### src/rtl/minigame_pkg.sv
// Shared types for the minigame sequencer: FSM state encoding and BCD digit width.
package minigame_pkg;

    localparam int STATE_W = 3;
    localparam int DIGIT_W = 4;

    typedef logic [DIGIT_W-1:0] digit_t;

    typedef enum logic [STATE_W-1:0] {
        IDLE   = 3'd0,
        ARM    = 3'd1,
        PLAY   = 3'd2,
        JUDGE  = 3'd3,
        FINISH = 3'd4
    } state_t;

endpackage

### src/rtl/tick_prescaler.sv
// Divides MCLK down to a one-cycle game tick; counts only while run is high.
module tick_prescaler #(
    parameter int TICK_DIV = 50000000
) (
    input  logic MCLK,
    input  logic RESET,
    input  logic clear,
    input  logic run,
    output logic tick
);

    localparam int CNT_W = $clog2(TICK_DIV);
    localparam logic [CNT_W-1:0] LAST = CNT_W'(TICK_DIV - 1);

    logic [CNT_W-1:0] count;

    assign tick = run && (count == LAST);

    // NOTE: sequential state uses <= so every flop samples pre-edge values.
    always_ff @(posedge MCLK) begin
        if (RESET || clear) begin
            count <= '0;
        end else if (run) begin
            count <= tick ? '0 : count + CNT_W'(1);
        end
    end

endmodule

### src/rtl/minigame_sequencer.sv
// Session sequencer: runs NUM_ROUNDS timed mini-game rounds and tallies successes.
module minigame_sequencer
    import minigame_pkg::*;
#(
    parameter int TICK_DIV   = 50000000,
    parameter int TIME_LIMIT = 9,
    parameter int NUM_ROUNDS = 5
) (
    input  logic               MCLK,
    input  logic               RESET,
    input  logic               start,
    input  logic               game_done,
    output logic               game_enable,
    output logic               busy,
    output logic [DIGIT_W-1:0] round_bcd,
    output logic [DIGIT_W-1:0] score_bcd,
    output logic [DIGIT_W-1:0] timer_bcd,
    output logic               result_valid,
    output logic               all_clear
);

    localparam digit_t TIME_DIGIT   = digit_t'(TIME_LIMIT);
    localparam digit_t ROUNDS_DIGIT = digit_t'(NUM_ROUNDS);

    state_t state, state_next;
    digit_t round, score, timer;
    logic   win;
    logic   tick;

    tick_prescaler #(
        .TICK_DIV(TICK_DIV)
    ) u_prescaler (
        .MCLK (MCLK),
        .RESET(RESET),
        .clear(state == ARM),
        .run  (state == PLAY),
        .tick (tick)
    );

    // NOTE: defaults first so no path through the case leaves a latch behind.
    always_comb begin
        state_next = state;
        unique case (state)
            IDLE:    if (start) state_next = ARM;
            ARM:     state_next = PLAY;
            PLAY:    if (game_done || (tick && timer == '0)) state_next = JUDGE;
            JUDGE:   state_next = (round + digit_t'(1) == ROUNDS_DIGIT) ? FINISH : ARM;
            FINISH:  if (start) state_next = ARM;
            default: state_next = IDLE;
        endcase
    end

    always_ff @(posedge MCLK) begin
        if (RESET) begin
            state        <= IDLE;
            round        <= '0;
            score        <= '0;
            timer        <= '0;
            win          <= 1'b0;
            result_valid <= 1'b0;
        end else begin
            state        <= state_next;
            result_valid <= (state == JUDGE) && (state_next == FINISH);

            // The timer is preloaded on the way into ARM so ARM already shows a full round.
            if (state_next == ARM || state == ARM) begin
                timer <= TIME_DIGIT;
            end else if (state == PLAY && tick && timer != '0) begin
                timer <= timer - digit_t'(1);
            end

            unique case (state)
                IDLE, FINISH: begin
                    if (start) begin
                        round <= '0;
                        score <= '0;
                    end
                end
                PLAY:  win <= game_done;
                JUDGE: begin
                    round <= round + digit_t'(1);
                    if (win) score <= score + digit_t'(1);
                end
                default: ;
            endcase
        end
    end

    assign game_enable = (state == PLAY);
    assign busy        = (state == ARM) || (state == PLAY) || (state == JUDGE);
    assign round_bcd   = round;
    assign score_bcd   = score;
    assign timer_bcd   = busy ? timer : '0;
    assign all_clear   = (state == FINISH) && (score == ROUNDS_DIGIT);

endmodule
### config.mk
export PLATFORM = ihp-sg13g2
export DESIGN_NAME = minigame_sequencer
export DESIGN_NICKNAME = d
export VERILOG_FILES = /design/src/rtl/minigame_pkg.sv /design/src/rtl/tick_prescaler.sv /design/src/rtl/minigame_sequencer.sv
export SDC_FILE = /design/constraint.sdc
export NUM_CORES = 1
export LEC_CHECK = 0
export ABC_AREA = 1
export BUFFER_PORTS_ARGS = -buffer_cell sg13g2_buf_4
export CORE_ASPECT_RATIO = 1.1
export CORE_MARGIN = 20
export CORE_UTILIZATION = 30
export CTS_CLUSTER_SIZE = 4
export DETAILED_ROUTE_END_ITERATION = 10
export PLACE_DENSITY = 0.54
export SLEW_MARGIN = 20
export SYNTH_ARGS = -nofsm -noshare
export SYNTH_HDL_FRONTEND = slang
export SYNTH_SLANG_ARGS = --single-unit
### constraint.sdc
create_clock -name MCLK -period 1.4 [get_ports MCLK]
set_clock_uncertainty 0.15 [all_clocks]
set_input_delay 0 -clock MCLK [delete_from_list [all_inputs] [get_ports MCLK]]
set_output_delay 0 -clock MCLK [all_outputs]
set_load 0.05 [all_outputs]
* Word level (Yosys, flattened, before mapping)
Cells that the tools add are included.
** Word-level totals
- Register bits :: 43
- Bits in latches :: 0
- RAM bits :: 0
- Bits in read-only memories :: 0
- Bits of input ports :: 4
- Output and inout bits :: 16
- Logic and storage cells :: 55
- Memories kept :: 0
** Cells by class
- Add/sub/neg operators :: 4
- $mul :: 0
- Divide/modulo/power cells :: 0
- Order comparisons :: 0
- Eq/ne operators :: 11
- Shifts and indexed selects :: 0
- Mux-type cells :: 12
- Bitwise logic cells :: 0
- Reduce and logical (&&, ||, !) cells :: 20
** Operator list (number)
- $add 26x1->26 const B :: 1
- $eq 26x26->1 const B :: 1
- $mux 26 :: 1
- $mux 4 :: 5
- $pmux 4 s2 :: 2
- $pmux 3 s4 :: 1
- $mux 3 :: 3
- $add 4x1->4 const B :: 2
- $eq 4x3->1 const B :: 2
- $eq 3x1->1 const B :: 2
- $eq 3x2->1 const B :: 2
- $eq 3x3->1 const B :: 2
- $logic_and 1x1->1 :: 6
- $logic_or 1x1->1 :: 5
- $logic_not 4->1 :: 1
- $reduce_bool 2->1 :: 2
- $reduce_bool 4->1 :: 1
- $reduce_or 2->1 :: 2
- $sub 4x1->4 const B :: 1
- $logic_not 3->1 :: 1
- $reduce_and 3->1 :: 1
- $ne 2x1->1 const B :: 1
- $ne 2x2->1 const B :: 1
- $reduce_and 2->1 :: 1

* Longest topological paths before layout
Gate-level depths: netlist of the first run.
- Depth in word-level cells :: 9
- Gate-level depth with buffers :: 10

* Modules after synthesis
Synthesis of the first run repeated with hierarchy kept, for this count alone.
** Unflattened totals
- Cell total of the unflattened synthesis :: 283
- Area total of the unflattened synthesis :: 4120.5 µm²
** Modules (own cells, without submodules)
- tick_prescaler :: times used 1, cells an instance 167, area each 2445.8 µm²
- minigame_sequencer :: times used 1, cells an instance 116, area each 1674.7 µm²

* Worst setup path before layout of the first run
No wires, ideal clock.
- Path type :: register to register
- Start point :: register state[1]
- End point :: register u_prescaler.count[13]
- Setup time :: 0.118 ns
- Arrival :: 1.266 ns
- Data required time :: 1.132 ns
- Path slack :: -0.135 ns
- Stages on the path, launching flop included :: 9
- Buffers on the path :: 0
- Period minus slack after synthesis :: 1.535 ns
- Cells stage by stage :: dfrbpq_1 -> inv_4 -> nor3_2 -> inv_4 -> nor3_2 -> nand2_2 -> nor3_2 -> nor2_1 -> nor2_2
** Between the ends
- Longest elaborated chain between the ends :: 3
** Ends and longest elaborated chain
- from (decl) :: line minigame_sequencer.sv:25 : state_t state, state_next;
- from (signal assigned) :: line minigame_sequencer.sv:62 : state <= state_next;
- $eq 3x2->1 (*)
- named net game_enable :: line minigame_sequencer.sv:13 : output logic game_enable,
- $logic_and 1x1->1 :: line tick_prescaler.sv:17 : assign tick = run && (count == LAST);
- $mux 26 :: line tick_prescaler.sv:24 : count <= tick ? '0 : count + CNT_W'(1);
- to (signal assigned) :: line tick_prescaler.sv:24
- to (decl) :: line tick_prescaler.sv:15 : logic [CNT_W-1:0] count;
Mark *: on every way through the listed nets, which the timed path passes. The rest lies on a longest branch.
A chain may end at the register's enable or synchronous reset.

* Worst setup path after layout of the first run
- Start point :: register u_prescaler.count[6]
- End point :: register u_prescaler.count[19]
** Between the ends
- Longest elaborated chain between the ends :: 3
** Ends and longest elaborated chain (line)
- parallel branches: the longest is 2 deep, another holds $add 26x1->26
- $mux 26 (*) :: tick_prescaler.sv:24
Mark *: on every way between the ends.

==> reports/results.txt, run 1 <==
MaxCap Viol Count = 0
Die ar. = 25,110 sq um
Fmax achieved = 767.7 MHz
Diodes inserted = 0
DRT Wirelength = 7224 um
Synthesis Warnings = 1
Antenna violations before repair = 0
Hold EP = u_prescaler.count[14]
Worst R2R Setup Slack = 0.1 ns
Max clock buf depth = 2
Depth of the worst register-to-register path = 9
Number of distinct library cells after synthesis = 26
Die height = 164.2 um
Max stage delay on crit path = 0.20 ns
Share of layout cells above drive strength 1 = 19.66%
GRT Residual Overflow = 0
Sequential fraction of the synthesis area = 50.07%
Fin cells = 407
Worst hold path depth = 2
Most Frequent Cell on Critical Path = nand3_1
Compound-cell area share of the yosys netlist = 7.287%
Post-route DRC = 0
Hold crit path type = flip-flop to flip-flop
Post-route clock period utilization = 93.04%
Commonest non-fill, non-tap cell in the layout = nor2_1
Critical Path RT = 1.36 ns
Final Instance Area = 5338 sq um
Worst Hold Launch = u_prescaler.count[14]
Top cells by area, synth = dfrbpq_1, nor2_1, nand2_1
First-pass GRT wire length = 12,050 um
Max-fanout violation count = 0
Final Setup Violations = 0
VDD IR-drop max = 0.004105 V
Multiplexer share of the synthesized area = 0%
Placed cells = 379
Ports = 20
CTS Root Cell = buf_4
Commonest non-fill, non-tap cells in the layout = nor2_1, tiehi, inv_1
Largest family of logic cells by synthesized area = simple AND/OR/NAND/NOR gates
Multi-input gate area = 1894 sq um
Synth Instances = 297
First drt pass iteration count = 4
Post-synthesis xor/xnor area fraction = 0.6900%
Well Taps = 0
Clk sinks = 43
Slowest CP cell = dfrbpq_2
CP endpoint kind = flip-flop
Largest net degree at the start of global routing = 9
DP HPWL = 5763 um
Cell row count = 32
Synth area leader = dfrbpq_1
Arr. time, crit path = 1.26 ns
Area after DPL = 5013 sq um
Post-synth top area share = 50.07%
Worst slew pin tran = 0.2216 ns
Outcome = complete, no violations
Vias = 2,063
CP cell instances = nand2_1, nor2b_1, nand3_1, buf_4, nor2_2, nand2_2, nor2b_2, nand3_1, a21oi_1
Crit Path Max Fanout = 5
CTS Buf Count = 9
Avg Synthesized Cell Area = 14.17 sq um
Area of the core = 13,590 sq um
PwrDens = 455.4 nW/um^2
Overall Global Routing Usage = 4.249%
Final Max Tran Viols = 0
Clk Latency, worst-skew pair = 0.23 ns
Cell Area, Synth = 4208 sq um
Initial Util = 30.97%
Register area = 2112 sq um
Critical path buffers and inverters = 1
RePlAce Congestion = 0.4631
Die Wd = 152.9 um
Initial DRC Count = 68
Delay-heaviest family, CP = simple AND/OR/NAND/NOR gates
Final min period = 1.303 ns
Hold Fails Final Rpt = 0
Post-synthesis register bit count = 43
Vias in the first global route = 2,114
Clock slew at reported path FFs = 0.04 ns
Critical path type = flip-flop to flip-flop
CP startpoint kind = flip-flop
Per-cell routed wire length = 17.75 um
Vias/cell = 5.069
Slew HR = 91.16%
Simple-gate share of the synthesized area = 35.58%
Lkg Pwr = 529.0 nW
RR Startpoint = u_prescaler.count[6]
CTS tree = done
Area growth from synthesis to layout = 26.86%
# port buffers = 19
Fill cell count = 899
Antenna-violating nets left = 0
# nets final = 408
H-tree Lvls = 3
Capture point of the worst reg-to-reg path = u_prescaler.count[19]
## worst register-to-register path, delay by kind of cell (launching register included)
family                 cells  stage delay [ns]
DFF                        1             0.20
and+or+nand+nor            7             0.66
AOI/OAI and AO/OA          1             0.08
buffers and inverters      1             0.10
## cells by family (layout without fill, tap and decap cells)
logic type,after synthesis,after routing
buffers and inverters,44,112
xor gates and xnor gates,2,2
other,1,43
and+or+nand+nor,174,174
DFF,43,43
AOI/OAI and AO/OA,33,33
## registers in the layout, indices dropped and copies added (netlist names)
register	flops
timer	4
state	3
score_bcd	4
round_bcd	4
u_prescaler.count	26
result_valid	1
win	1
## how the worst max path moves through the flow
stage,from,to,depth (start not counted)
global route,u_prescaler.count[6],u_prescaler.count[21],9
CTS,u_prescaler.count[2],u_prescaler.count[21],10
global placement,u_prescaler.count[2],u_prescaler.count[19],9
floorplan,state[1],u_prescaler.count[13],8
detailed placement,u_prescaler.count[2],u_prescaler.count[21],10
finish,u_prescaler.count[6],u_prescaler.count[19],9
## per-stage QoR
step / power, mW / setup TNS [ns] / util, % / setup WS, ns / hold WS [ns]
2_1_floorplan: 1.843 / -1.617 / - / -0.1227 / -0.02561
3_3_place_gp: 1.917 / 0 / 36.90 / 0.08593 / 0.003713
3_5_place_dp: 1.918 / 0 / 36.90 / 0.06475 / 0.004962
4_1_cts: 2.455 / 0 / 38.42 / 0.05008 / 0.1349
5_1_grt: 2.526 / -0.03711 / 39.29 / -0.02933 / 0.1281
6_report: 2.431 / 0 / 39.29 / 0.09749 / 0.1374
## where the power goes
group	internal (mW)	total (mW)	switching, mW
Clock	0.247	0.528	0.281
Sequential	1.68	1.69	0.00949
Combinational	0.0751	0.210	0.135
Total	2.01	2.43	0.425
## routing by layer
metal	GRT usage (%)	vias up	routed length [um]
Metal1	-	1156	-
Metal2	11.17	882	4053
Metal3	6.464	25	3077
Metal4	0	0	93
Metal5	0	-	0
## synthesized netlist by cell type (all sizes together)
cell type,number
dfrbpq,43
nand3b,1
a22oi,1
nor2b,10
nor2,55
nand4,4
nand3,13
o21ai,7
a21oi,25
or2,1
nand2b,4
and2,1
inv,42
tiehi,1
nor3,29
xnor2,2
buf,2
nand2,55
nor4,1
## area by class of cell
cell class / count / area share (%)
flip-flops and latches: 43 / 39.56
inverters: 42 / 4.691
multi-input cells: 209 / 35.49
clock inverters: 5 / 0.5099
repair buffers: 56 / 11.45
clock buffers: 9 / 2.447
tie cells: 43 / 5.846
## timing repair
item | CTS | global route
resized for setup | 0 | 10
setup buffers | 0 | 11
setup endpoints to repair | 0 | 15
hold endpoints to repair | 19 | 0
hold buffers | 3 | 0
(Power assumes the default switching activity.)
==> inputs of run 2 (changes only) <==
PLACE_DENSITY = 0.52   (was 0.54)
clock period = 1.7 ns   (was 1.4 ns; I/O delays follow)
==> reports/results.txt, run 2 (same netlist as run 1, synthesis figures left out) <==
Final Max Tran Viols = 0
Commonest non-fill, non-tap cell in the layout = nor2_1
Final Setup Violations = 0
Setup total negative slack = 0 ns
Lkg Pwr = 543.5 nW
Biggest register = u_prescaler.count
Final min period = 1.575 ns
CP startpoint kind = flip-flop
Finished Core Util = 37.26%
Arr. time, crit path = 1.55 ns
Commonest non-fill, non-tap cells in the layout = nor2_1, nand2_1, inv_1, dfrbpq_1, tiehi
Diodes inserted = 0
GRT Residual Overflow = 0
Vias/cell = 5.144
Fmax achieved = 634.8 MHz
Worst slew pin tran = 0.3321 ns
Initial Util = 30.97%
# port buffers = 19
Number of flip-flops in the largest register = 26
Crit Path Max Fanout = 5
Cell row count = 32
Antenna violations before repair = 0
Vias = 1,960
Area after DPL = 4817 sq um
Share of layout cells above drive strength 1 = 15.22%
Largest net degree at the start of global routing = 9
Post-route DRC = 0
Slew HR = 86.75%
# nets final = 382
Clock slew at reported path FFs = 0.05 ns
Die ar. = 25,110 sq um
Fin cells = 381
CTS Root Cell = buf_4
Ports = 20
MaxCap Viol Count = 0
Critical Path RT = 1.67 ns
PwrDens = 397.2 nW/um^2
VDD IR-drop max = 0.003875 V
Final Instance Area = 5062 sq um
CTS Buf Count = 9
Area of the core = 13,590 sq um
CTS tree = done
DP HPWL = 5636 um
Die Wd = 152.9 um
Post-route clock period utilization = 92.66%
Outcome = complete, no violations
Max clock buf depth = 2
Hold Fails Final Rpt = 0
RePlAce Congestion = 0.4644
First-pass GRT wire length = 11,870 um
Area growth from synthesis to layout = 20.31%
Overall Global Routing Usage = 4.213%
Initial DRC Count = 101
Fill cell count = 913
First drt pass iteration count = 4
Per-cell routed wire length = 18.91 um
Max-fanout violation count = 0
RSZ-0062 raised after global routing = no
DRT Wirelength = 7205 um
Antenna-violating nets left = 0
Well Taps = 0
Critical path type = flip-flop to flip-flop
Vias in the first global route = 1,942
Clk Latency, worst-skew pair = 0.24 ns
CP endpoint kind = flip-flop
Die height = 164.2 um
Placed cells = 362
Clk sinks = 43
H-tree Lvls = 3
Hold crit path type = input pin to flip-flop
==> run 2: final timing paths <==
| path | slack (ns) | startpoint | cells after the start | to |
|---|---|---|---|---|
| max | 0.12 | state[1] | 7 | state[0] |
| min | 0.13 | RESET | 3 | state[1] |
| max reg2reg | 0.12 | state[1] | 7 | state[0] |
| min reg2reg | 0.15 | win | 2 | win |
==> run 2: routing by layer <==
metal / GRT usage [%] / share of wire, % / vias up / routed length, um
Metal5: 0 / 0.58 / - / 42
Metal4: 0 / 1.7 / 2 / 126
Metal3: 6.285 / 42 / 21 / 2993
Metal2: 11.25 / 56 / 832 / 4043
Metal1: - / - / 1105 / -
==> run 2: area by class of cell <==
type                            instances  area [sq um]  share of cell area, %
Clock buffer                            9         130.6                  2.581
Clock inverter                          5         27.22                 0.5376
Inverter                               42         246.8                  4.875
Multi-Input combinational cell        209          1840                  36.34
Sequential cell                        43          2107                  41.61
Tie cell                               43         312.1                  6.165
Timing Repair Buffer                   30         399.2                  7.885
==> run 2: where the power goes <==
group	internal [mW]	switching [mW]
registers	1.38	0.0104
logic	0.0515	0.106
clock network	0.204	0.254
==> run 2: worst max-delay path: stages, from the launching register on <==
cell,delay (ns)
dfrbpq_1,0.25
inv_4,0.04
nor3_2,0.19
nand2_2,0.11
nor3_2,0.17
nand3_1,0.11
a21oi_1,0.07
dlygate4sd3_1,0.36
==> run 2: what timing repair did <==
action	in CTS	in global routing
setup buffers	0	1
setup endpoints to repair	0	1
endpoints found under the hold margin	15	0
resized for setup	0	1
hold buffers	4	0
==> run 2: metrics by stage <==
stage	power [mW]	hold WS, ns	setup WS, ns
floorplan	1.515	-0.02561	0.1652
detailed placement	1.565	0.004688	0.2361
global placement	1.565	0.007662	0.2588
global route	2.091	0.1174	0.009753
finish	2.011	0.1303	0.1248
CTS	2.035	0.1332	0.1095
==> inputs of run 3 (changes only) <==
RECOVER_POWER = 50   (was default)
==> reports/results.txt, run 3 (same netlist as run 1, synthesis figures left out) <==
RePlAce Congestion = 0.4644
Fmax achieved = 634.7 MHz
Metal4 wire length = 106 um
# nets final = 382
Post-route DRC = 0
CTS Root Cell = buf_4
Setup total negative slack = 0 ns
H-tree Lvls = 3
Finished Core Util = 36.40%
DRT Wirelength = 7235 um
CP endpoint kind = flip-flop
Clock slew at reported path FFs = 0.05 ns
Die Wd = 152.9 um
Hold Fails Final Rpt = 0
Int Power = 1.631 mW
Commonest non-fill, non-tap cell in the layout = nor2_1
Top sig layer = Metal4
CP cell instances = inv_4, nor3_2, nand2_2, nor3_2, nand3_1, a21oi_1, dlygate4sd3_1
Worst hold path depth = 3
CTS Buf Count = 9
Ports = 20
Hold EP = state[1]
Max-fanout violation count = 0
GRT Residual Overflow = 0
VDD IR-drop max = 0.003961 V
RSZ-0062 raised after global routing = no
Worst slew pin tran = 0.3557 ns
# port buffers = 19
Capture point of the worst reg-to-reg path = state[0]
Wire length on Metal3 = 3046 um
Critical path buffers and inverters = 2
Depth of the worst register-to-register path = 7
Critical path type = flip-flop to flip-flop
Switching power share of the total = 18.58%
Net Sw Power = 0.3723 mW
First drt pass iteration count = 4
DP HPWL = 5636 um
Slew HR = 85.81%
PwrDens = 405.2 nW/um^2
Overall Global Routing Usage = 4.213%
Initial DRC Count = 122
Max clock buf depth = 2
Clock share of power = 23.0%
RR Startpoint = state[1]
Area growth from synthesis to layout = 17.55%
Antenna-violating nets left = 0
Biggest register = u_prescaler.count
Post-route clock period utilization = 92.68%
Arr. time, crit path = 1.55 ns
Critical Path RT = 1.67 ns
Well Taps = 0
Vias = 1,978
First-pass GRT wire length = 11,870 um
Final min period = 1.575 ns
Per-cell routed wire length = 18.99 um
Reg power frac = 69.6%
Slowest CP cell = dlygate4sd3_1
Initial Util = 30.97%
Clk Latency, worst-skew pair = 0.24 ns
Cell row count = 32
Vias in the first global route = 1,942
Worst R2R Setup Slack = 0.12 ns
CTS tree = done
Final Setup Violations = 0
MaxCap Viol Count = 0
CP startpoint kind = flip-flop
Die height = 164.2 um
Antenna violations before repair = 0
Crit Path Max Fanout = 5
Clk sinks = 43
Die ar. = 25,110 sq um
Share of layout cells above drive strength 1 = 11.02%
Max stage delay on crit path = 0.36 ns
Wl on Metal2 = 4083 um
Vias/cell = 5.192
Area of the core = 13,590 sq um
Comb pwr share = 7.4%
Number of flip-flops in the largest register = 26
Most Frequent Cell on Critical Path = nor3_2
Lkg Pwr = 546.0 nW
Commonest non-fill, non-tap cells in the layout = nor2_1, nand2_1, inv_1, dfrbpq_1, tiehi
Outcome = complete, no violations
Final Max Tran Viols = 0
Hold crit path type = input pin to flip-flop
Worst Hold Launch = RESET
Delay-heaviest family, CP = simple AND/OR/NAND/NOR gates
Diodes inserted = 0
Largest net degree at the start of global routing = 9
run 3: changes by cell type in the layout (fill, tap and decap cells not counted):
cell	before	now
buf_1	6	22
buf_4	29	13
run 3: worst max path at each step:
stage | from | end | cells after the start
2_1_floorplan | state[1] | u_prescaler.count[13] | 8
3_3_place_gp | state[1] | u_prescaler.count[20] | 6
3_5_place_dp | state[1] | u_prescaler.count[15] | 6
4_1_cts | state[1] | state[0] | 7
5_1_grt | state[1] | state[0] | 7
6_report | state[1] | state[0] | 7
run 3: routing by layer:
metal   up-vias  global-route usage (%)
Metal5        -                       0
Metal2      852                   11.25
Metal4        0                       0
Metal3       23                   6.285
Metal1     1103                       -
run 3: timing repair:
item	CTS	global route
gates resized for setup	0	1
hold endpoints to repair	15	0
hold buffers	4	0
setup buffers	0	1
endpoints found under the setup margin	0	1
run 3: power groups by stage:
stage	sequential (mW)	combinational [mW]	clock, mW
6_report	1.39	0.149	0.461
3_5_place_dp	1.41	0.151	0
5_1_grt	1.39	0.170	0.519
4_1_cts	1.39	0.159	0.482
3_3_place_gp	1.41	0.151	0
2_1_floorplan	1.42	0.0979	0
run 3: worst reg2reg max path, delay by kind of cell (launching register included):
family,cells,stage delay (ns)
AND/OR/NAND/NOR,4,0.58
AO/OA/AOI/OAI,1,0.07
buffers and inverters,2,0.40
flip-flops,1,0.25
run 3: layout make-up:
| class | count | area (sq um) |
|---|---|---|
| Fill cell | 926 | 8640 |
| Inverter | 42 | 246.8 |
| Timing Repair Buffer | 30 | 283.0 |
| Sequential cell | 43 | 2107 |
| Clock buffer | 9 | 130.6 |
| Tie cell | 43 | 312.1 |
| Clock inverter | 5 | 27.22 |
| Multi-Input combinational cell | 209 | 1840 |
run 3: metrics by stage:
step | instance area (sq um) | setup WS (ns) | hold slack [ns] | power (mW) | instances
CTS | 5040 | 0.1095 | 0.1332 | 2.035 | 380
global placement | 4817 | 0.2588 | 0.007662 | 1.565 | 362
finish | 4946 | 0.1245 | 0.1297 | 2.004 | 381
detailed placement | 4817 | 0.2361 | 0.004688 | 1.565 | 362
global route | 4946 | 0.009753 | 0.1174 | 2.082 | 381
floorplan | 4512 | 0.1652 | -0.02561 | 1.515 | 339
